[src/rtl/pkt_length_accumulator_if.sv]
// rtl/pkt_length_accumulator_if.sv - length record stream between accumulator FIFO and consumer
interface pkt_length_accumulator_if #(
    parameter int LEN_WIDTH  = 16,
    parameter int FLIT_WIDTH = 12
);
    logic                  rec_valid;
    logic                  rec_ready;
    logic [LEN_WIDTH-1:0]  rec_len;
    logic [FLIT_WIDTH-1:0] rec_flits;
    logic                  rec_sat;

    modport master (
        output rec_valid,
        input  rec_ready,
        output rec_len,
        output rec_flits,
        output rec_sat
    );

    modport slave (
        input  rec_valid,
        output rec_ready,
        input  rec_len,
        input  rec_flits,
        input  rec_sat
    );
endinterface

[src/rtl/pkt_length_accumulator.sv]
// rtl/pkt_length_accumulator.sv - per-packet byte/flit length records, running totals and drop counter
module pkt_length_accumulator #(
    parameter int TDATA_WIDTH = 256,
    parameter int LEN_WIDTH   = 16,
    parameter int FLIT_WIDTH  = 12,
    parameter int FIFO_DEPTH  = 4,
    parameter int TOTAL_WIDTH = 48
) (
    input  logic                   clk,
    input  logic                   aresetn,
    input  logic                   snoop_beat,
    input  logic                   snoop_last,
    input  logic [7:0]             bytes_in_flit,
    input  logic                   stats_clear,
    pkt_length_accumulator_if.master rec,
    output logic [TOTAL_WIDTH-1:0] total_pkts,
    output logic [TOTAL_WIDTH-1:0] total_bytes,
    output logic [15:0]            drop_count
);
    localparam int AW        = $clog2(FIFO_DEPTH);
    localparam int MAX_BYTES = TDATA_WIDTH / 8;
    localparam logic [AW:0] DEPTH_C = (AW+1)'(FIFO_DEPTH);
    localparam logic [0:0] IDLE   = 1'b0;
    localparam logic [0:0] IN_PKT = 1'b1;

    logic [0:0]            state;
    logic                  beat_d;
    logic                  last_d;
    logic [LEN_WIDTH-1:0]  acc_len;
    logic [FLIT_WIDTH-1:0] acc_flits;
    logic                  sat;

    logic [7:0]            bytes_eff;
    logic [LEN_WIDTH-1:0]  base_len;
    logic [FLIT_WIDTH-1:0] base_flits;
    logic                  base_sat;
    logic [LEN_WIDTH:0]    len_sum;
    logic [LEN_WIDTH-1:0]  next_len;
    logic [FLIT_WIDTH-1:0] next_flits;
    logic                  next_sat;
    logic                  complete;

    logic [LEN_WIDTH-1:0]  len_mem   [FIFO_DEPTH];
    logic [FLIT_WIDTH-1:0] flits_mem [FIFO_DEPTH];
    logic                  sat_mem   [FIFO_DEPTH];
    logic [AW-1:0]         wr_ptr;
    logic [AW-1:0]         rd_ptr;
    logic [AW:0]           count;
    logic                  full;
    logic                  pop;
    logic                  push;

    // A keep wider than the snooped bus is impossible on legal traffic; cap it there.
    always_comb begin
        bytes_eff = bytes_in_flit;
        if ({1'b0, bytes_in_flit} > 9'(MAX_BYTES)) begin
            bytes_eff = 8'(MAX_BYTES);
        end
    end

    // A beat seen in IDLE starts from zero, so one adder covers first, middle and last flits.
    always_comb begin
        base_len   = '0;
        base_flits = '0;
        base_sat   = 1'b0;
        if (state == IN_PKT) begin
            base_len   = acc_len;
            base_flits = acc_flits;
            base_sat   = sat;
        end
        len_sum  = {1'b0, base_len} + (LEN_WIDTH+1)'(bytes_eff);
        next_len = len_sum[LEN_WIDTH] ? {LEN_WIDTH{1'b1}} : len_sum[LEN_WIDTH-1:0];
        if (base_flits == {FLIT_WIDTH{1'b1}}) begin
            next_flits = base_flits;
            next_sat   = 1'b1;
        end else begin
            next_flits = base_flits + 1'b1;
            next_sat   = base_sat | len_sum[LEN_WIDTH];
        end
    end

    assign complete = beat_d & last_d;
    assign full     = (count == DEPTH_C);
    assign pop      = rec.rec_valid & rec.rec_ready;
    assign push     = complete & (~full | pop);

    always_ff @(posedge clk or negedge aresetn) begin
        if (!aresetn) begin
            beat_d    <= 1'b0;
            last_d    <= 1'b0;
            state     <= IDLE;
            acc_len   <= '0;
            acc_flits <= '0;
            sat       <= 1'b0;
        end else begin
            beat_d <= snoop_beat;
            last_d <= snoop_last & snoop_beat;
            if (beat_d) begin
                acc_len   <= next_len;
                acc_flits <= next_flits;
                sat       <= next_sat;
                state     <= last_d ? IDLE : IN_PKT;
            end
        end
    end

    always_ff @(posedge clk or negedge aresetn) begin
        if (!aresetn) begin
            wr_ptr <= '0;
            rd_ptr <= '0;
            count  <= '0;
            for (int i = 0; i < FIFO_DEPTH; i++) begin
                len_mem[i]   <= '0;
                flits_mem[i] <= '0;
                sat_mem[i]   <= 1'b0;
            end
        end else begin
            if (push) begin
                len_mem[wr_ptr]   <= next_len;
                flits_mem[wr_ptr] <= next_flits;
                sat_mem[wr_ptr]   <= next_sat;
                wr_ptr            <= wr_ptr + 1'b1;
            end
            if (pop) begin
                rd_ptr <= rd_ptr + 1'b1;
            end
            if (push && !pop) begin
                count <= count + 1'b1;
            end else if (pop && !push) begin
                count <= count - 1'b1;
            end
        end
    end

    assign rec.rec_valid = (count != '0);
    assign rec.rec_len   = len_mem[rd_ptr];
    assign rec.rec_flits = flits_mem[rd_ptr];
    assign rec.rec_sat   = sat_mem[rd_ptr];

    // Totals count every completed packet, including ones whose record was dropped.
    always_ff @(posedge clk or negedge aresetn) begin
        if (!aresetn) begin
            total_pkts  <= '0;
            total_bytes <= '0;
            drop_count  <= '0;
        end else if (stats_clear) begin
            total_pkts  <= '0;
            total_bytes <= '0;
            drop_count  <= '0;
        end else if (complete) begin
            total_pkts  <= total_pkts + 1'b1;
            total_bytes <= total_bytes + TOTAL_WIDTH'(next_len);
            if (!push && drop_count != 16'hFFFF) begin
                drop_count <= drop_count + 1'b1;
            end
        end
    end
endmodule

[src/flat_wrapper.sv]
// flat-port wrapper written by rule: the top's interface ports become plain ports
module pkt_length_accumulator_flat 
#(
    parameter int TDATA_WIDTH = 256,
    parameter int LEN_WIDTH   = 16,
    parameter int FLIT_WIDTH  = 12,
    parameter int FIFO_DEPTH  = 4,
    parameter int TOTAL_WIDTH = 48
)
  (clk, aresetn, snoop_beat, snoop_last, bytes_in_flit, stats_clear, total_pkts, total_bytes, drop_count, rec_rec_valid, rec_rec_ready, rec_rec_len, rec_rec_flits, rec_rec_sat);
  pkt_length_accumulator_if #(.LEN_WIDTH(LEN_WIDTH), .FLIT_WIDTH(FLIT_WIDTH)) rec_i ();
  input  logic clk;
  input  logic aresetn;
  input  logic snoop_beat;
  input  logic snoop_last;
  input  logic [7:0] bytes_in_flit;
  input  logic stats_clear;
  output logic [TOTAL_WIDTH-1:0] total_pkts;
  output logic [TOTAL_WIDTH-1:0] total_bytes;
  output logic [15:0] drop_count;
  output wire logic [$bits(rec_i.rec_valid)-1:0] rec_rec_valid;
  input wire logic [$bits(rec_i.rec_ready)-1:0] rec_rec_ready;
  output wire logic [$bits(rec_i.rec_len)-1:0] rec_rec_len;
  output wire logic [$bits(rec_i.rec_flits)-1:0] rec_rec_flits;
  output wire logic [$bits(rec_i.rec_sat)-1:0] rec_rec_sat;
  assign rec_rec_valid = rec_i.rec_valid;
  assign rec_i.rec_ready = rec_rec_ready;
  assign rec_rec_len = rec_i.rec_len;
  assign rec_rec_flits = rec_i.rec_flits;
  assign rec_rec_sat = rec_i.rec_sat;
  pkt_length_accumulator #(.TDATA_WIDTH(TDATA_WIDTH), .LEN_WIDTH(LEN_WIDTH), .FLIT_WIDTH(FLIT_WIDTH), .FIFO_DEPTH(FIFO_DEPTH), .TOTAL_WIDTH(TOTAL_WIDTH)) u_core (.clk(clk), .aresetn(aresetn), .snoop_beat(snoop_beat), .snoop_last(snoop_last), .bytes_in_flit(bytes_in_flit), .stats_clear(stats_clear), .rec(rec_i), .total_pkts(total_pkts), .total_bytes(total_bytes), .drop_count(drop_count));
endmodule
[config.mk]
export PLATFORM = asap7
export DESIGN_NAME = pkt_length_accumulator_flat
export DESIGN_NICKNAME = d
export VERILOG_FILES = /design/src/rtl/pkt_length_accumulator_if.sv /design/src/rtl/pkt_length_accumulator.sv /design/src/flat_wrapper.sv
export SDC_FILE = /design/constraint.sdc
export NUM_CORES = 1
export LEC_CHECK = 0
export BUFFER_PORTS_ARGS = -buffer_cell BUFx2_ASAP7_75t_R
export CORE_ASPECT_RATIO = 1.75
export CORE_UTILIZATION = 55
export CORNER = BC
export DETAILED_ROUTE_END_ITERATION = 6
export GPL_ROUTABILITY_DRIVEN = 0
export GPL_TIMING_DRIVEN = 0
export HOLD_SLACK_MARGIN = 8.0
export PLACE_DENSITY = 0.77
export SYNTH_ARGS = -nofsm -noshare
export SYNTH_HDL_FRONTEND = slang
export SYNTH_SLANG_ARGS = --single-unit
[constraint.sdc]
# times in ps, capacitances in fF
create_clock -name clk -period 1270 [get_ports clk]
set_input_delay 127 -clock clk [delete_from_list [all_inputs] [get_ports clk]]
set_output_delay 127 -clock clk [all_outputs]
set_load 1 [all_outputs]
Word level (Yosys, flattened, before mapping)
Cells that the tools add are included.
{"block": "classes", "n_reduce_logical": 11, "eq_ne": 3, "n_addsub": 9, "order_cmp": 4, "n_bitwise": 9, "mux": 35}
{"operator": "48-bit 2-to-1 mux", "n": 4}
{"operator": "16-bit 2-to-1 mux", "n": 8}
{"operator": "64-bit bitwise mux", "n": 1}
{"operator": "12-bit 2-to-1 mux", "n": 5}
{"operator": "48-bit by 1-bit adder with 48-bit output, second input constant", "n": 1}
{"operator": "48-bit by 16-bit adder with 48-bit output", "n": 1}
{"operator": "48-bit bitwise mux", "n": 1}
{"operator": "16-bit binary-select mux with 2-bit select", "n": 1}
{"operator": "16-bit demux with 2-bit select", "n": 1}
{"operator": "12-bit binary-select mux with 2-bit select", "n": 1}
{"operator": "12-bit demux with 2-bit select", "n": 1}
{"operator": "16-bit by 8-bit adder with 17-bit output", "n": 1}
{"operator": "16-bit by 1-bit adder with 16-bit output, second input constant", "n": 1}
{"operator": "16-bit inequality test, second input constant", "n": 1}
{"operator": "12-bit by 1-bit adder with 12-bit output, second input constant", "n": 1}
{"operator": "12-bit equality test, second input constant", "n": 1}
{"operator": "8-bit by 6-bit > comparator with 1-bit output, second input constant", "n": 1}
{"operator": "8-bit 2-to-1 mux", "n": 1}
{"operator": "3-bit greater-or-equal comparator, second input constant", "n": 2}
{"operator": "1-bit 2-to-1 mux", "n": 6}
{"operator": "3-bit 2-to-1 mux", "n": 2}
{"operator": "2-bit NOT with 3-bit output", "n": 2}
{"operator": "2-bit nonzero test", "n": 3}
{"operator": "2-bit by 1-bit adder with 2-bit output, second input constant", "n": 2}
{"operator": "other kinds (14)", "n": 22}
{"block": "totals", "word_cells": 95, "regBits": 267, "output_inout_bits": 142, "inputBits": 14}

Longest topological paths before layout
{"block": "logic_depth", "depth_word": 9, "ltp_mapped": 25, "depth_no_buf": 18}

Least setup slack after synthesis
No wires, ideal clock.
{"block": "synth_timing", "path_kind": "input to register", "from": "input port bytes_in_flit[5]", "to": "register u_core.total_bytes[34]", "path_buffers": 6, "setup_slack_ps": 608.8, "t_arrival_ps": 646.2, "stages": 24, "required_ps": 1255.0, "setup_time_ps": 15.0, "cell_sequence": "NOR3x1 > BUFx4f > BUFx2 > NAND2x1 > FAx1 > AOI21x1 > AO221x1 > BUFx2 > AO22x2 > AO21x1 > BUFx3 > BUFx2 > NAND2x1 > AND2x2 > FAx1 > AO32x1 > OA211x2 > OA31x2 > AO211x2 > AO21x2 > AND2x2 > BUFx3 > OR4x1 > NAND2x1"}
{"block": "synth_via", "elab_chain_cells": 7}
{"element": "from (decl)", "line": "flat_wrapper.sv:16", "source": "input logic [7:0] bytes_in_flit;"}
{"element": "8-bit by 6-bit > comparator with 1-bit output", "line": "pkt_length_accumulator.sv:56", "source": "if ({1'b0, bytes_in_flit} > 9'(MAX_BYTES)) begin"}
{"element": "8-bit 2-to-1 mux (*)", "line": "pkt_length_accumulator.sv:56"}
{"element": "16-bit by 8-bit adder with 17-bit output (*)", "line": "pkt_length_accumulator.sv:71", "source": "len_sum = {1'b0, base_len} + (LEN_WIDTH+1)'(bytes_eff);"}
{"element": "16-bit 2-to-1 mux (*)", "line": "pkt_length_accumulator.sv:72", "source": "next_len = len_sum[LEN_WIDTH] ? {LEN_WIDTH{1'b1}} : len_sum[LEN_WIDTH-1:0];"}
{"element": "48-bit by 16-bit adder with 48-bit output (*)", "line": "pkt_length_accumulator.sv:152", "source": "total_bytes <= total_bytes + TOTAL_WIDTH'(next_len);"}
{"element": "48-bit 2-to-1 mux (*)", "line": "pkt_length_accumulator.sv:150", "source": "end else if (complete) begin"}
{"element": "48-bit 2-to-1 mux (*)", "line": "pkt_length_accumulator.sv:146", "source": "end else if (stats_clear) begin"}
{"element": "to (signal assigned)", "line": "pkt_length_accumulator.sv:152"}
{"element": "to (decl)", "line": "pkt_length_accumulator.sv:17", "source": "output logic [TOTAL_WIDTH-1:0] total_bytes,"}
Mark *: on every way between the ends. The rest lies on a longest branch, timed or not. The select of a mux whose other input is x is not followed.
A chain may end at the register's enable or synchronous reset.

Final worst setup path
{"block": "layout_timing", "from": "register u_core.state", "to": "register u_core.total_bytes[34]"}
{"block": "layout_via", "elab_chain_cells": 6}
{"element": "from (decl)", "line": "pkt_length_accumulator.sv:26", "source": "logic [0:0] state;"}
{"element": "from (signal assigned)", "line": "pkt_length_accumulator.sv:102", "source": "state <= last_d ? IDLE : IN_PKT;"}
{"element": "16-bit 2-to-1 mux", "line": "pkt_length_accumulator.sv:66", "source": "if (state == IN_PKT) begin"}
{"element": "16-bit by 8-bit adder with 17-bit output", "line": "pkt_length_accumulator.sv:71"}
{"element": "16-bit 2-to-1 mux", "line": "pkt_length_accumulator.sv:72"}
{"element": "48-bit by 16-bit adder with 48-bit output", "line": "pkt_length_accumulator.sv:152"}
{"element": "48-bit 2-to-1 mux", "line": "pkt_length_accumulator.sv:150"}
{"element": "48-bit 2-to-1 mux", "line": "pkt_length_accumulator.sv:146"}
No other way between the ends. The select of a mux whose other input is x is not followed.

==> flow_summary_export.csv <==
group,metric,value,unit
status,status,"finished, final reports clean",
synth,yosysSeqAreaShare,40.8,%
routing,drc,0,
power,peakVddDrop,0.00216,V
synth,synth_area,248,um^2
routing,routed-via-count,18900,
final_layout,n_fill_cell,2361,
timing,hold_viol,0,
floorplanning,die_h,30.1,um
timing,final_max_slew_viol_count,0,
routing,antenna_left,0,
final_layout,multiInputGateArea,129,um^2
hold_path,hold_class,"flop to flop",
place,dp.final_hpwl,4.72,mm
final_layout,drive_gt1_share,31.3,%
critical_path,path_max_fanout,10,
clock_network,postCtsHoldBufs,0,
timing,tightestPinTransition,237,ps
timing,period_needed,736,ps
critical_path,criticalPathCategory,"flop to flop",
clock_network,cts_max_path_buffers,3,
critical_path,cpMostUsedCell,"BUFx2",
critical_path,critPathLaunchType,"flop",
global_route,grt_pass1_vias,17200,
synth,avgSynthCellArea,0.135,um^2
power,p_per_area,4540,nW/um^2
hold_path,min_from,"u_core.acc_flits[5]",
critical_path,worstPathRequired,1317,ps
final_layout,nNetsFinal,2292,
routing,wire_per_inst,2.47,um
global_route,grt_max_degree,102,
clock_network,clk_pin_slew_worst_paths,14,ps
run,drv_cap,0,
timing,post-route-period-util,57.9,%
floorplanning,coreArea,445,um^2
global_route,grt_overflow,0,
clock_network,cts_sinks,267,
global_route,grt_pass1_wl,9.24,mm
synth,yosysUniqueCellTypes,51,
clock_network,cts-root-buf,"BUFx8",
floorplanning,die-area,543,um^2
floorplanning,ioPinCount,156,
clock_network,cts_buffers,14,
routing,drt-total-wl,6.13,mm
synth,synth_top_area_share,40.8,%
synth,ys_warn_count,1,
clock_network,cts_setup_buffers,0,
final_layout,seq_area,101,um^2
floorplanning,num_rows,103,
final_layout,antenna-diode-count,0,
global_route,grt_usage,13.3,%
timing,setup-tns-final,0,ps
critical_path,slowest_delay,53,ps
floorplanning,initial_core_util,55.8,%
timing,setup_violations,0,
timing,rsz0062_at_grt,"no",
clock_network,cts_resized,0,
place,placement.io_buffers,152,
clock_network,clk_latency,65,ps
clock_network,cts_tree,"built",
timing,skew,7.23,ps
critical_path,slowest_stage,"DFFASRHQNx1",
routing,dr.pass1.iters,4,
clock_network,cts_htree_levels,1,
synth,synth_top_area_cell,"DFFASRHQNx1",
timing,hold_slack,44.3,ps
timing,max-slew-margin-rel,26.1,%
timing,max_freq,1360,MHz
synth,synthCells,1840,
synth,synth.area.top_cells,"DFFASRHQNx1 41%, NAND2x1 7.9%, OA21x2 6.3%",
critical_path,worstPathArrival,783,ps
power,p_leak,149,nW
final_layout,area_growth,14.1,%
critical_path,timing.rr.start,"u_core.state",
floorplanning,die_w,18.0,um
routing,via_per_inst,7.60,
critical_path,end_kind,"flop",
critical_path,startpoint,"u_core.state",
synth,ys_seq_elements,267,
routing,drt_iter0_drc,378,
[cells in the mapped netlist, drive strengths merged]
cell and count:
DFFASRHQN 267, NAND2 224, INV 208, OA21 154, AO21 116, OR3 113
BUF 108, AND3 96, NOR2 80, AND2 68, XNOR2 57, OR2 52
OA211 48, OAI21 44, OR4 41, OR5 31, AOI21 28, AND4 14
OA31 12, AOI211 10, NAND3 9, MAJ 8, XOR2 7, AO221 6
AO22 5, AO32 5, AOI22 5, AO211 4, AND5 3, AOI221 3
OA33 3, AO33 2, FA 2, NOR3 2, AO222 1, AO31 1
OA221 1, OA22 1, TIEHI 1
[layout make-up]
type	count	area share (%)
Multi-Input combinational cell	1256	45.7
Sequential cell	267	35.8
Timing Repair Buffer	154	4.17
Tie cell	267	4.13
Inverter	208	3.22
Buffer	108	2.93
Tap cell	206	2.12
Clock buffer	19	1.82
Clock inverter	3	0.0928
[kinds of logic after synthesis]
family / after synthesis / share of synthesized area, %
and+or+nand+nor: 733 / 27.1
AOI/OAI and AO/OA: 449 / 20.3
buffers and inverters: 316 / 7.01
DFF: 267 / 40.8
xor gates and xnor gates: 64 / 4.16
adders and majority gates: 10 / 0.588
other: 1 / 0.0176
[placed cells by master, fill, tap and decap left out, types with 5 or more instances in the layout]
cell type    Yosys  routed
OA211x2         48      48
OA21x2         154     154
TIEHIx1          1     267
BUFx2           96     247
AOI22x1          5       5
DFFASRHQNx1    267     267
XOR2x2           7       7
BUFx16f          0      14
INVx1          208     208
NAND3x1          7       7
OA31x2          12      12
OR4x1           40      40
OR3x1          113     113
BUFx8            0       6
AO21x1         113     113
OR2x2           52      52
XNOR2x2         53      53
OAI21x1         44      44
AO221x1          6       6
AND3x1          92      92
MAJx2            8       8
AND4x1          13      13
AOI211x1        10      10
AND2x2          67      67
AOI21x1         28      28
OR5x1           31      31
NAND2x1        224     224
AO32x1           5       5
BUFx3            7       7
NOR2x1          78      78
[sequential cells by signal, indices dropped and copies added (netlist names)]
register,flops
u_core.acc_len,16
u_core.last_d,1
u_core.wr_ptr,2
u_core.total_pkts,48
u_core.rd_ptr,2
u_core.sat_mem,4
u_core.sat,1
u_core.count,3
u_core.len_mem,64
u_core.flits_mem,48
u_core.acc_flits,12
u_core.total_bytes,48
u_core.state,1
u_core.drop_count,16
u_core.beat_d,1
[metal layers]
metal  GRT usage, %  vias to the layer above  wire length, um
M5             3.87                        0              264
M4             2.26                      165              624
M1                -                     6822                -
M2             26.3                    10600             1820
M7                0                        -                0
M3             31.6                     1317             3430
M6                0                        0                0
[metrics by stage]
stage                     total power, mW  instance area, um^2  util [%]  instances  setup WS [ps]
after floorplan                     0.941                  260         -       2106            609
after global placement               1.06                  277      62.2       2464            512
after detailed placement             1.06                  277      62.4       2466            511
after CTS                            1.28                  283      63.6       2488            538
after global routing                 1.32                  283      63.6       2488            512
final                                1.28                  283      63.6       2488            534
[path summary, 6_finish.rpt]
kind                                     endpoint  slack, ps  cells past startpoint
max                        u_core.total_bytes[34]        534                     25
min                           u_core.acc_flits[5]         44                      1
max reg2reg                u_core.total_bytes[34]        534                     25
min reg2reg                   u_core.acc_flits[5]         44                      1
max in group asynchronous       u_core.acc_len[1]       1005                      3
min in group asynchronous   u_core.drop_count[13]         59                      1
[worst max-delay path, delay by kind of cell, from the launching register on]
kind	cells	cell delay [ps]
DFF	1	53
and+or+nand+nor	6	156
AOI/OAI and AO/OA	9	220
buffers and inverters	8	210
adders and majority gates	2	59
[power breakdown]
part | leakage [nW] | switching (mW) | internal [mW]
sequential | 29.7 | 0.0711 | 0.372
combinational | 114 | 0.301 | 0.316
clock | 5.25 | 0.110 | 0.114
Power figures use the tool's default switching activity.
